$ cat src/rtl/bin_to_bcd_seq.sv
// Sequential double-dabble binary-to-BCD converter: one shift step per clock,
// with the result saturating to all nines when the input exceeds the digit range.
module bin_to_bcd_seq #(
  parameter int unsigned BIN_W  = 14,
  parameter int unsigned DIGITS = 4
) (
  input  logic                  clk,
  input  logic                  rst_n,
  input  logic                  start,
  input  logic [BIN_W-1:0]      bin,
  output logic [4*DIGITS-1:0]   bcd,
  output logic                  busy,
  output logic                  done,
  output logic                  ovf
);

  localparam int unsigned BCD_W = 4 * DIGITS;
  localparam int unsigned SCR_W = 4 * (DIGITS + 1);
  localparam int unsigned CNT_W = $clog2(BIN_W + 1);

  typedef enum logic [1:0] {
    IDLE  = 2'd0,
    SHIFT = 2'd1,
    DONE  = 2'd2
  } state_e;

  state_e             state_q, state_d;
  logic [BIN_W-1:0]   bin_q, bin_d;
  logic [SCR_W-1:0]   scr_q, scr_d;
  logic [CNT_W-1:0]   cnt_q, cnt_d;
  logic [BCD_W-1:0]   bcd_q, bcd_d;
  logic               ovf_q, ovf_d;
  logic               busy_q, done_q;

  logic [SCR_W-1:0]       adj;
  logic [SCR_W+BIN_W-1:0] shifted;

  // Next-state, datapath step and result load
  always_comb begin
    state_d = state_q;
    bin_d   = bin_q;
    scr_d   = scr_q;
    cnt_d   = cnt_q;
    bcd_d   = bcd_q;
    ovf_d   = ovf_q;
    adj     = scr_q;

    for (int i = 0; i < int'(DIGITS + 1); i++) begin
      if (adj[4*i +: 4] >= 4'd5) begin
        adj[4*i +: 4] = adj[4*i +: 4] + 4'd3;
      end
    end
    shifted = {adj, bin_q} << 1;

    case (state_q)
      IDLE: begin
        if (start) begin
          bin_d   = bin;
          scr_d   = '0;
          cnt_d   = CNT_W'(BIN_W);
          state_d = SHIFT;
        end
      end
      SHIFT: begin
        scr_d = shifted[BIN_W +: SCR_W];
        bin_d = shifted[BIN_W-1:0];
        cnt_d = cnt_q - CNT_W'(1);
        if (cnt_q == CNT_W'(1)) begin
          state_d = DONE;
          // A non-zero extra top digit means the value exceeded the output range
          ovf_d   = |scr_d[SCR_W-1 -: 4];
          bcd_d   = ovf_d ? {DIGITS{4'h9}} : scr_d[BCD_W-1:0];
        end
      end
      DONE: begin
        state_d = IDLE;
      end
      default: begin
        state_d = IDLE;
      end
    endcase
  end

  // State and output registers
  always_ff @(posedge clk or negedge rst_n) begin
    if (!rst_n) begin
      state_q <= IDLE;
      bin_q   <= '0;
      scr_q   <= '0;
      cnt_q   <= '0;
      bcd_q   <= '0;
      ovf_q   <= 1'b0;
      busy_q  <= 1'b0;
      done_q  <= 1'b0;
    end else begin
      state_q <= state_d;
      bin_q   <= bin_d;
      scr_q   <= scr_d;
      cnt_q   <= cnt_d;
      bcd_q   <= bcd_d;
      ovf_q   <= ovf_d;
      busy_q  <= (state_d == SHIFT);
      done_q  <= (state_d == DONE);
    end
  end

  assign bcd  = bcd_q;
  assign ovf  = ovf_q;
  assign busy = busy_q;
  assign done = done_q;

endmodule

$ cat config.mk
export PLATFORM = ihp-sg13g2
export DESIGN_NAME = bin_to_bcd_seq
export DESIGN_NICKNAME = d
export VERILOG_FILES = /design/src/rtl/bin_to_bcd_seq.sv
export SDC_FILE = /design/constraint.sdc
export NUM_CORES = 1
export LEC_CHECK = 0
export BUFFER_PORTS_ARGS = -buffer_cell sg13g2_buf_2
export CAP_MARGIN = 25
export CORE_ASPECT_RATIO = 1.2
export CORE_MARGIN = 20
export CORE_UTILIZATION = 55
export CTS_CLUSTER_SIZE = 5
export DETAILED_ROUTE_END_ITERATION = 8
export PLACE_DENSITY = 0.8
export SYNTH_ARGS = -nofsm -noshare
export SYNTH_HDL_FRONTEND = slang
export SYNTH_SLANG_ARGS = --single-unit
$ cat constraint.sdc
create_clock -name clk -period 1.2 [get_ports clk]
set_clock_uncertainty 0.1 [all_clocks]
set_input_delay 0.24 -clock clk [delete_from_list [all_inputs] [get_ports clk]]
set_output_delay 0.24 -clock clk [all_outputs]
set_load 0.03 [all_outputs]
======== Word level (Yosys, flattened, before mapping) ========
Index checks and enable logic that the tools add are counted.
cells by class
  add/subtract/negate cells ............... 6
  $mul .................................... 0
  divide/modulo/power cells ............... 0
  order comparisons ....................... 5
  equal/unequal tests ..................... 5
  shift operators ......................... 0
  multiplexer cells ....................... 15
  bitwise logic cells ..................... 0
  reductions and logical operators ........ 5
operators with widths
  kind                   count
  $pmux W20 S2           1
  $pmux W14 S2           1
  $ge A4 B3 Y1 const B   5
  $mux W20               1
  $mux W4                5
  $add A4 B2 Y4 const B  4
  $mux W16               1
  $mux W14               1
  $pmux W4 S2            1
  $eq A2 B1 Y1 const B   2
  $eq A4 B1 Y1 const B   1
  $mux W2                2
  $pmux W2 S2            1
  $reduce_and A2 Y1      2
  $reduce_or A4 Y1       1
  $sub A4 B1 Y4 const B  1
  $add A3 B2 Y3 const B  1
  $mux W3                1
  $eq A2 B2 Y1 const B   1
  $logic_not A2 Y1       1
  $ne A2 B2 Y1 const B   1
  $reduce_bool A2 Y1     1
storage, ports and cells
  flip-flop bits (word level) ............. 59
  latch bits .............................. 0
  RAM bits ................................ 0
  memory bits (read-only) ................. 0
  input port bits ......................... 17
  output and inout bits ................... 19
  logic and storage cells ................. 44
  memories kept ........................... 0

======== Depth between registers and ports, before layout ========
Gate-level depths: netlist of the first run.
  depth after elaboration ................. 4
  mapped depth ............................ 7
  mapped depth without buffers ............ 5

======== Least setup slack after synthesis of the first run ========
Ideal clock, no wire load.
  kind .................................... register -> register
  start ................................... register, netlist name done
  end ..................................... register bcd_q[15] (netlist: bcd[15])
  arrival ................................. 0.907 ns
  path slack .............................. 0.074 ns
  stages on the path, launching flop included .. 7
  period minus slack after synthesis ...... 1.126 ns
  path through ............................ dfrbpq_1 buf_4 nand2b_1 or4_1 buf_4 buf_4 a21o_1
RTL lines
  element               line  RTL
  end signal, assigned  91    bcd_q <= '0;
  end signal, assigned  100   bcd_q <= bcd_d;
  end, declared         31    logic [BCD_W-1:0] bcd_q, bcd_d;

======== Worst setup path after layout of the first run ========
  start ................................... register busy_q (netlist: busy)
  end ..................................... output port busy
RTL lines
  element                 line  RTL
  start, declared         33    logic busy_q, done_q;
  start signal, assigned  102   busy_q <= (state_d == SHIFT);
  end, declared           12    output logic busy,
No word-level cell between the ends.

==> results of run 1 <==
==> layout make-up <==
type	instances	area [µm²]	share of cell area (%)
clock buffers	17	392	6.40
clock inverters	7	38.1	0.623
inverters	33	185	3.02
multi-input cells	203	1960	32.0
flip-flops and latches	57	2800	45.7
repair buffers	80	748	12.2
==> cells in the final DEF, fill, tap and decap left out <==
master / netlist / final
a22oi_1: 51 / 51
and2_1: 1 / 1
a21o_1: 3 / 3
mux2_1: 5 / 5
or4_1: 1 / 1
or2_1: 4 / 4
buf_1: 7 / 29
nand2b_1: 9 / 9
nor2_1: 22 / 22
nor2_2: 1 / 1
buf_4: 3 / 4
a21oi_1: 12 / 12
dfrbpq_1: 57 / 55
xnor2_1: 4 / 4
inv_1: 32 / 39
buf_8: 1 / 20
inv_4: 1 / 1
or3_1: 1 / 1
nand3_1: 3 / 3
and3_1: 3 / 3
nor3_1: 4 / 4
o21ai_1: 49 / 49
buf_2: 5 / 44
dfrbpq_2: 0 / 2
nand2_1: 20 / 20
nor2b_1: 9 / 9
nor2b_2: 1 / 1
==> where the power goes <==
group | total, mW | internal [mW] | switching, mW
Clock | 1.57 | 1.02 | 0.554
Combinational | 2.48 | 1.07 | 1.41
Sequential | 4.13 | 3.66 | 0.474
Total | 8.18 | 5.75 | 2.43
==> registers in the layout, indices dropped and copies added, names as in the netlist <==
| name | count |
|---|---|
| done | 1 |
| ovf | 1 |
| scr_q | 20 |
| bin_q | 14 |
| bcd | 16 |
| cnt_q | 4 |
| busy | 1 |
==> worst paths after layout <==
check                                 startpoint               endpoint  slack (ns)  cells after the start
max reg2reg                scr_q[13]$_DFFE_PN0P_    bcd[10]$_DFFE_PN0P_        0.09                      5
min                                      bin[12]  bin_q[12]$_DFFE_PN0P_        0.03                      3
min reg2reg                   bcd[6]$_DFFE_PN0P_     bcd[6]$_DFFE_PN0P_        0.19                      2
min in group asynchronous                  rst_n   bin_q[7]$_DFFE_PN0P_        0.07                      1
max in group asynchronous                  rst_n   bin_q[8]$_DFFE_PN0P_        0.62                      3
max                               busy$_DFF_PN0_                   busy        0.07                      3
==> cells by family (layout without fill, tap and decap cells) <==
family          Yosys count  after routing  synth area share [%]
compound gates          115            115                  22.4
flops                    57             57                  54.8
simple gates             79             79                  13.1
xor+xnor                  4              4                  1.14
mux                       5              5                  1.78
buf+inv                  49            137                  6.83
==> critical path: cells and delay by family (launching register included) <==
kind	cells	cell delay (ns)
buffers and inverters	3	0.25
flip-flops	1	0.22
==> stage by stage <==
| stage | worst slack, ns | util [%] | instances | total power, mW | cell area, µm² |
|---|---|---|---|---|---|
| final | 0.0708 | 68.6 | 397 | 8.18 | 6120 |
| after floorplan | 0.0741 | - | 309 | 5.69 | 5100 |
| after global placement | 0.111 | 63.0 | 372 | 6.37 | 5620 |
| after detailed placement | 0.0840 | 63.0 | 372 | 6.49 | 5620 |
| after CTS | 0.0139 | 68.3 | 395 | 8.14 | 6090 |
| after global routing | 0.0251 | 68.6 | 397 | 8.60 | 6120 |
==> per-layer routing <==
layer	track usage (%)	part of all wire [%]	up-vias
Metal4	0.173	4.1	0
Metal3	10.5	41	72
Metal2	18.8	54	1180
Metal1	-	-	1300
Metal5	0	0	-
==> repair_timing <==
action,4_1_cts,5_1_grt
setup buffers,0,2
resized for setup,9,3
hold buffers,0,0
setup endpoints to repair,2,4
pin swaps,0,1
endpoints found under the hold margin,0,0
==> flow_summary.json, run 1 <==
{
  "hold_class": "input pin to flop",
  "cts-buffers-inserted": 17,
  "slowest_stage": "dfrbpq_2",
  "cts.sinks": 57,
  "wl_metal3_um": 3910,
  "violations": "fanout limit",
  "tap_cells": 0,
  "avgRoutedWirePerCell_um": 23.7,
  "ys_ff_latch": 57,
  "place_hpwl_um": 6940,
  "grtUsageTotal_pct": 7.13,
  "gr-total-overflow": 0,
  "syn_nets": 326,
  "drt_iter0_markers": 206,
  "critPathMaxStageDelay_ns": 0.22,
  "slew_viol_final": 0,
  "relSlewSlack_pct": 91.0,
  "ys_types": 26,
  "htree_levels": 4,
  "cp-start-kind": "flop",
  "totalNegativeSetupSlack_ns": 0,
  "tightest_slew_ns": 0.225,
  "yosysMostFrequentCell": "dfrbpq_1",
  "hold_ws_ns": 0.0257,
  "yosys-top-cells-count": "dfrbpq_1, a22oi_1, o21ai_1",
  "path_common_cell": "buf_8",
  "synth.avg_cell_area_um2": 16.5,
  "die_h_um": 146,
  "finalSetupViolCount": 0,
  "routed_via_density": 6.43,
  "critPathKind": "flop to primary output",
  "max_freq_mhz": 886,
  "leakage_nw": 209,
  "synth_flop_cell": "dfrbpq_1",
  "drt_first_pass_iters": 4,
  "top_level_ports": 36,
  "drv_cap": 0,
  "hold_viol": 0,
  "synthesis.area_um2": 5100,
  "netlist_instances": 309,
  "tritoncts": "built",
  "coreArea_um2": 8920,
  "clock_tree.buffer_depth": 2,
  "powerDensity_nw_per_um2": 1340,
  "crit_path_cell_trace": "buf_8, buf_8, buf_8",
  "vias": 2552,
  "yosysTopAreaCellShare_pct": 54.8,
  "wl_metal4_um": 391,
  "rows": 27,
  "grt_pass1_wl_um": 14800,
  "drc": 0,
  "critPathCaptureType": "primary output",
  "status": "finished, violations left",
  "yosysWarnings": 1,
  "antenna_found_initial": 0,
  "synthTopCellsByArea": "dfrbpq_1, a22oi_1, o21ai_1",
  "clk_latency_ns": 0.33,
  "wl_um": 9430,
  "die_x_um": 128,
  "layout-drive-gt1-share_pct": 18.4,
  "cts_root_buffer": "buf_4",
  "antennaDiodeCount": 0,
  "ir_drop_mv": 16.9,
  "period_needed_ns": 1.13,
  "syn_to_final_growth_pct": 20.0,
  "path_max_fanout": 6,
  "synth_top_area_cell": "dfrbpq_1",
  "start_util_pct": 57.2,
  "required_ns": 0.86,
  "ant_nets": 0,
  "grt_setup_unrepaired": "false",
  "die_area_um2": 18600,
  "metal2_length_um": 5130,
  "path_clk_slew_ns": 0.03,
  "gp_congestion": 0.508,
  "nFillCells": 459,
  "yosysSeqAreaShare_pct": 54.8,
  "grt_pass1_vias": 2373,
  "drv_fanout": 1,
  "crit_arrival_ns": 0.79,
  "fin_nets": 409,
  "grt_start_max_net_pins": 17,
  "portBuffers": 35,
  "fin_crit_sh_pct": 94.1
}
Power figures use the tool's default switching activity.
==> run 2: changes to the inputs <==
CORE_UTILIZATION = 44   (was 55)
PLACE_DENSITY = 0.67   (was 0.8)
==> flow_summary.json, run 2 (synthesis results as in run 1) <==
{
  "clock_tree.buffer_depth": 2,
  "relSlewSlack_pct": 90.8,
  "hold_viol": 0,
  "gr-total-overflow": 0,
  "grtUsageTotal_pct": 6.08,
  "clk_latency_ns": 0.33,
  "place_inst": 374,
  "syn_to_final_growth_pct": 21.0,
  "violations": "fanout limit",
  "power_mw": 8.16,
  "die_h_um": 158,
  "tap_cells": 0,
  "grt_pass1_vias": 2534,
  "drc": 0,
  "powerDensity_nw_per_um2": 1320,
  "htree_levels": 4,
  "drv_fanout": 1,
  "fin_area_um2": 6170,
  "most-common-layout-cells": "dfrbpq_1, a22oi_1, o21ai_1, buf_2, inv_1",
  "critPathKind": "flop to primary output",
  "cp-start-kind": "flop",
  "path_max_fanout": 5,
  "antennaDiodeCount": 0,
  "leakage_nw": 341,
  "finalNonFillerCells": 403,
  "die_x_um": 138,
  "cts-buffers-inserted": 17,
  "required_ns": 0.86,
  "tightest_slew_ns": 0.230,
  "final_common_cell": "dfrbpq_1",
  "top_level_ports": 36,
  "drv_cap": 0,
  "drt_iter0_markers": 128,
  "cts.sinks": 57,
  "antenna_found_initial": 0,
  "die_area_um2": 21800,
  "top_register": "scr_q",
  "finalSetupViolCount": 0,
  "portBuffers": 35,
  "fin_crit_sh_pct": 95.1,
  "tritoncts": "built",
  "place_hpwl_um": 6730,
  "grt_pass1_wl_um": 14900,
  "cts_root_buffer": "buf_4",
  "vias": 2449,
  "slew_viol_final": 0,
  "hold_ws_ns": 0.0263,
  "routed_via_density": 6.08,
  "start_util_pct": 45.9,
  "max_freq_mhz": 876,
  "critPathCaptureType": "primary output",
  "grt_start_max_net_pins": 17,
  "gp_congestion": 0.503,
  "path_clk_slew_ns": 0.03,
  "rows": 30,
  "period_needed_ns": 1.14,
  "coreArea_um2": 11100,
  "fin_nets": 415,
  "avgRoutedWirePerCell_um": 22.8,
  "status": "finished, violations left",
  "ant_nets": 0,
  "ir_drop_mv": 10.2,
  "crit_arrival_ns": 0.80,
  "drt_first_pass_iters": 4,
  "layout-drive-gt1-share_pct": 17.4,
  "largest_register_ffs": 20,
  "wl_um": 9200,
  "hold_class": "input pin to flop",
  "place_area_um2": 5630
}
==> run 2: power by group <==
| group | total, mW | switching [mW] | internal (mW) |
|---|---|---|---|
| clock network | 1.58 | 0.557 | 1.02 |
| logic | 2.48 | 1.39 | 1.09 |
| registers | 4.10 | 0.445 | 3.66 |
==> run 2: final cells by class <==
| class | count | area (µm²) |
|---|---|---|
| timing repair buffer | 86 | 802 |
| clock buffer | 17 | 392 |
| fill | 638 | 4930 |
| sequential | 57 | 2790 |
| multi-input combinational | 203 | 1960 |
| inverter | 33 | 185 |
| clock inverter | 7 | 38.1 |
==> run 2: final timing paths <==
kind                                         to                  from  cells after the start  slack, ns
setup / recovery                           done        done$_DFF_PN0_                      2       0.06
hold / removal             bin_q[5]$_DFFE_PN0P_                bin[5]                      3       0.03
setup reg to reg            bcd[12]$_DFFE_PN0P_  cnt_q[1]$_DFFE_PN0P_                      6       0.07
hold reg to reg                 ovf$_DFFE_PN0P_       ovf$_DFFE_PN0P_                      2       0.18
max in group asynchronous  scr_q[7]$_DFFE_PN0P_                 rst_n                      3       0.60
min in group asynchronous  bin_q[7]$_DFFE_PN0P_                 rst_n                      1       0.06
==> run 2: critical path, cell delays in order (launching register included) <==
cell      delay (ns)
dfrbpq_1        0.24
buf_8           0.11
buf_2           0.11
==> run 2: layer usage <==
metal   wire length (µm)  GRT usage (%)  vias up
Metal5                 0              0        -
Metal3              4140           10.0       35
Metal4               131              0        0
Metal2              4930           15.0     1095
Metal1                 -              -     1319
==> run 2: what timing repair did <==
item	in CTS	in global routing
endpoints found under the setup margin	2	10
gates cloned	0	0
hold endpoints to repair	0	1
pin swaps	0	2
resized for setup	6	3
setup buffers	0	4
hold buffers	0	1
==> run 2: per-stage QoR <==
step | setup WS [ns] | setup TNS [ns] | utilization [%]
2_1_floorplan | 0.0741 | 0 | -
5_1_grt | -0.00803 | -0.0134 | 55.6
3_3_place_gp | 0.0927 | 0 | 50.7
4_1_cts | 0.0108 | 0 | 54.8
3_5_place_dp | 0.0616 | 0 | 50.7
6_report | 0.0588 | 0 | 55.6
==> run 3: changes to the inputs <==
CORE_MARGIN = 22   (was 20)
SETUP_SLACK_MARGIN = 0.5   (was default)
==> flow_summary.json, run 3 (synthesis results as in run 1) <==
{
  "fin_nets": 450,
  "place_area_um2": 5650,
  "min-delay-start": "bin[9]",
  "die_x_um": 142,
  "vias": 2626,
  "drt_first_pass_iters": 4,
  "relSlewSlack_pct": 92.1,
  "hold_class": "input pin to flop",
  "clk_latency_ns": 0.33,
  "antennaDiodeCount": 0,
  "required_ns": 1.31,
  "ff_latch_area_um2": 2830,
  "violations": "fanout limit",
  "slowest_stage": "or4_1",
  "top_level_ports": 36,
  "reg2reg_from": "busy$_DFF_PN0_",
  "crit_family": "simple AND/OR/NAND/NOR gates",
  "grt_start_max_net_pins": 17,
  "grt_pass1_vias": 2534,
  "wl_um": 9950,
  "ir_drop_mv": 7.68,
  "drv_cap": 0,
  "hold_ws_ns": 0.0246,
  "layout-drive-gt1-share_pct": 26.7,
  "tritoncts": "built",
  "cts-buffers-inserted": 17,
  "portBuffers": 35,
  "period_needed_ns": 1.19,
  "nFillCells": 536,
  "path_common_cell": "buf_8",
  "multi_input_area_um2": 1990,
  "worstReg2RegEnd": "bcd[14]$_DFFE_PN0P_",
  "leakage_nw": 336,
  "grtUsageTotal_pct": 6.10,
  "hold_viol": 0,
  "cp-start-kind": "flop",
  "totalNegativeSetupSlack_ns": 0,
  "max_freq_mhz": 840,
  "grt_setup_unrepaired": "true",
  "r2r_slack_ns": 0.01,
  "drc": 0,
  "place_inst": 369,
  "gp_congestion": 0.502,
  "critPathCaptureType": "flop",
  "grt_pass1_wl_um": 15600,
  "drt_iter0_markers": 183,
  "tap_cells": 0,
  "coreArea_um2": 11500,
  "path_max_fanout": 6,
  "clock_tree.buffer_depth": 2,
  "powerDensity_nw_per_um2": 1270,
  "most-common-layout-cells": "buf_1, buf_8, a22oi_1, o21ai_1, inv_1",
  "cts.sinks": 57,
  "htree_levels": 4,
  "fin_crit_sh_pct": 99.2,
  "ant_nets": 0,
  "crit_path_cell_trace": "buf_8, nand2b_1, or4_1, buf_8, buf_1, a21o_1, o21ai_1",
  "finalSetupViolCount": 0,
  "fin_area_um2": 7260,
  "die_h_um": 162,
  "path_buf_inv": 3,
  "rows": 31,
  "status": "finished, violations left",
  "start_util_pct": 44.5,
  "finalNonFillerCells": 446,
  "critPathKind": "flop to flop",
  "reg2regPathDepth": 7,
  "largest_register_ffs": 20,
  "hold_depth": 3,
  "gr-total-overflow": 0,
  "final_common_cell": "buf_1",
  "path_clk_slew_ns": 0.03,
  "worstHoldEndpoint": "bin_q[9]$_DFFE_PN0P_",
  "crit_arrival_ns": 1.30,
  "place_hpwl_um": 6700,
  "avgRoutedWirePerCell_um": 22.3,
  "critPathMaxStageDelay_ns": 0.25,
  "top_register": "scr_q",
  "routed_via_density": 5.89,
  "die_area_um2": 23000,
  "syn_to_final_growth_pct": 42.3,
  "tightest_slew_ns": 0.199,
  "drv_fanout": 1,
  "cts_root_buffer": "buf_4",
  "slew_viol_final": 0,
  "antenna_found_initial": 0
}
run 3: worst max-delay path by stage:
stage | startpoint | end | slack [ns] | depth (start not counted)
3_3_place_gp | scr_q[19]$_DFFE_PN0P_ | ovf$_DFFE_PN0P_ | 0.13 | 4
2_1_floorplan | done$_DFF_PN0_ | bcd[14]$_DFFE_PN0P_ | 0.13 | 6
4_1_cts | busy$_DFF_PN0_ | busy | 0.09 | 3
5_1_grt | busy$_DFF_PN0_ | bcd[14]$_DFFE_PN0P_ | -0.03 | 7
3_5_place_dp | cnt_q[1]$_DFFE_PN0P_ | bcd[2]$_DFFE_PN0P_ | 0.08 | 6
6_report | busy$_DFF_PN0_ | bcd[14]$_DFFE_PN0P_ | 0.01 | 7
run 3: worst register-to-register path: cells and delay by family, from the launching register on:
family,cells,stage delay [ns]
DFF,1,0.21
and+or+nand+nor,2,0.31
buffers and inverters,3,0.26
AOI/OAI and AO/OA,2,0.18
run 3: metrics by stage:
step                util, %  setup WS, ns  total power [mW]
CTS                    59.8        0.0870              8.90
finish                 63.3       0.00981              9.22
detailed placement     49.2        0.0774              6.47
global route           63.3       -0.0253              9.70
floorplan                 -         0.126              5.80
global placement       49.2         0.126              6.43
run 3: area by class of cell:
cell class	instances	share of cell area (%)
Inverter	33	2.65
Sequential cell	57	38.9
Clock buffer	25	6.20
Multi-Input combinational cell	203	27.5
Timing Repair Buffer	121	24.2
Clock inverter	7	0.525
run 3: repair_timing:
item	4_1_cts	5_1_grt
setup buffers	25	20
hold buffers	0	0
pin swaps	8	12
endpoints found under the setup margin	76	76
gates resized for setup	92	23
run 3: power by group:
part / internal, mW / total (mW) / switching (mW)
Combinational: 1.81 / 3.36 / 1.55
Sequential: 3.70 / 4.18 / 0.480
Clock: 1.09 / 1.68 / 0.583
Total: 6.60 / 9.22 / 2.62
run 3: layer usage:
layer	up-vias	track usage [%]	routed length (µm)	share of wire [%]
Metal1	1393	-	-	-
Metal2	1181	15.7	5450	55
Metal3	52	9.38	4210	42
Metal4	0	0.101	285	2.9
Metal5	-	0	0	0
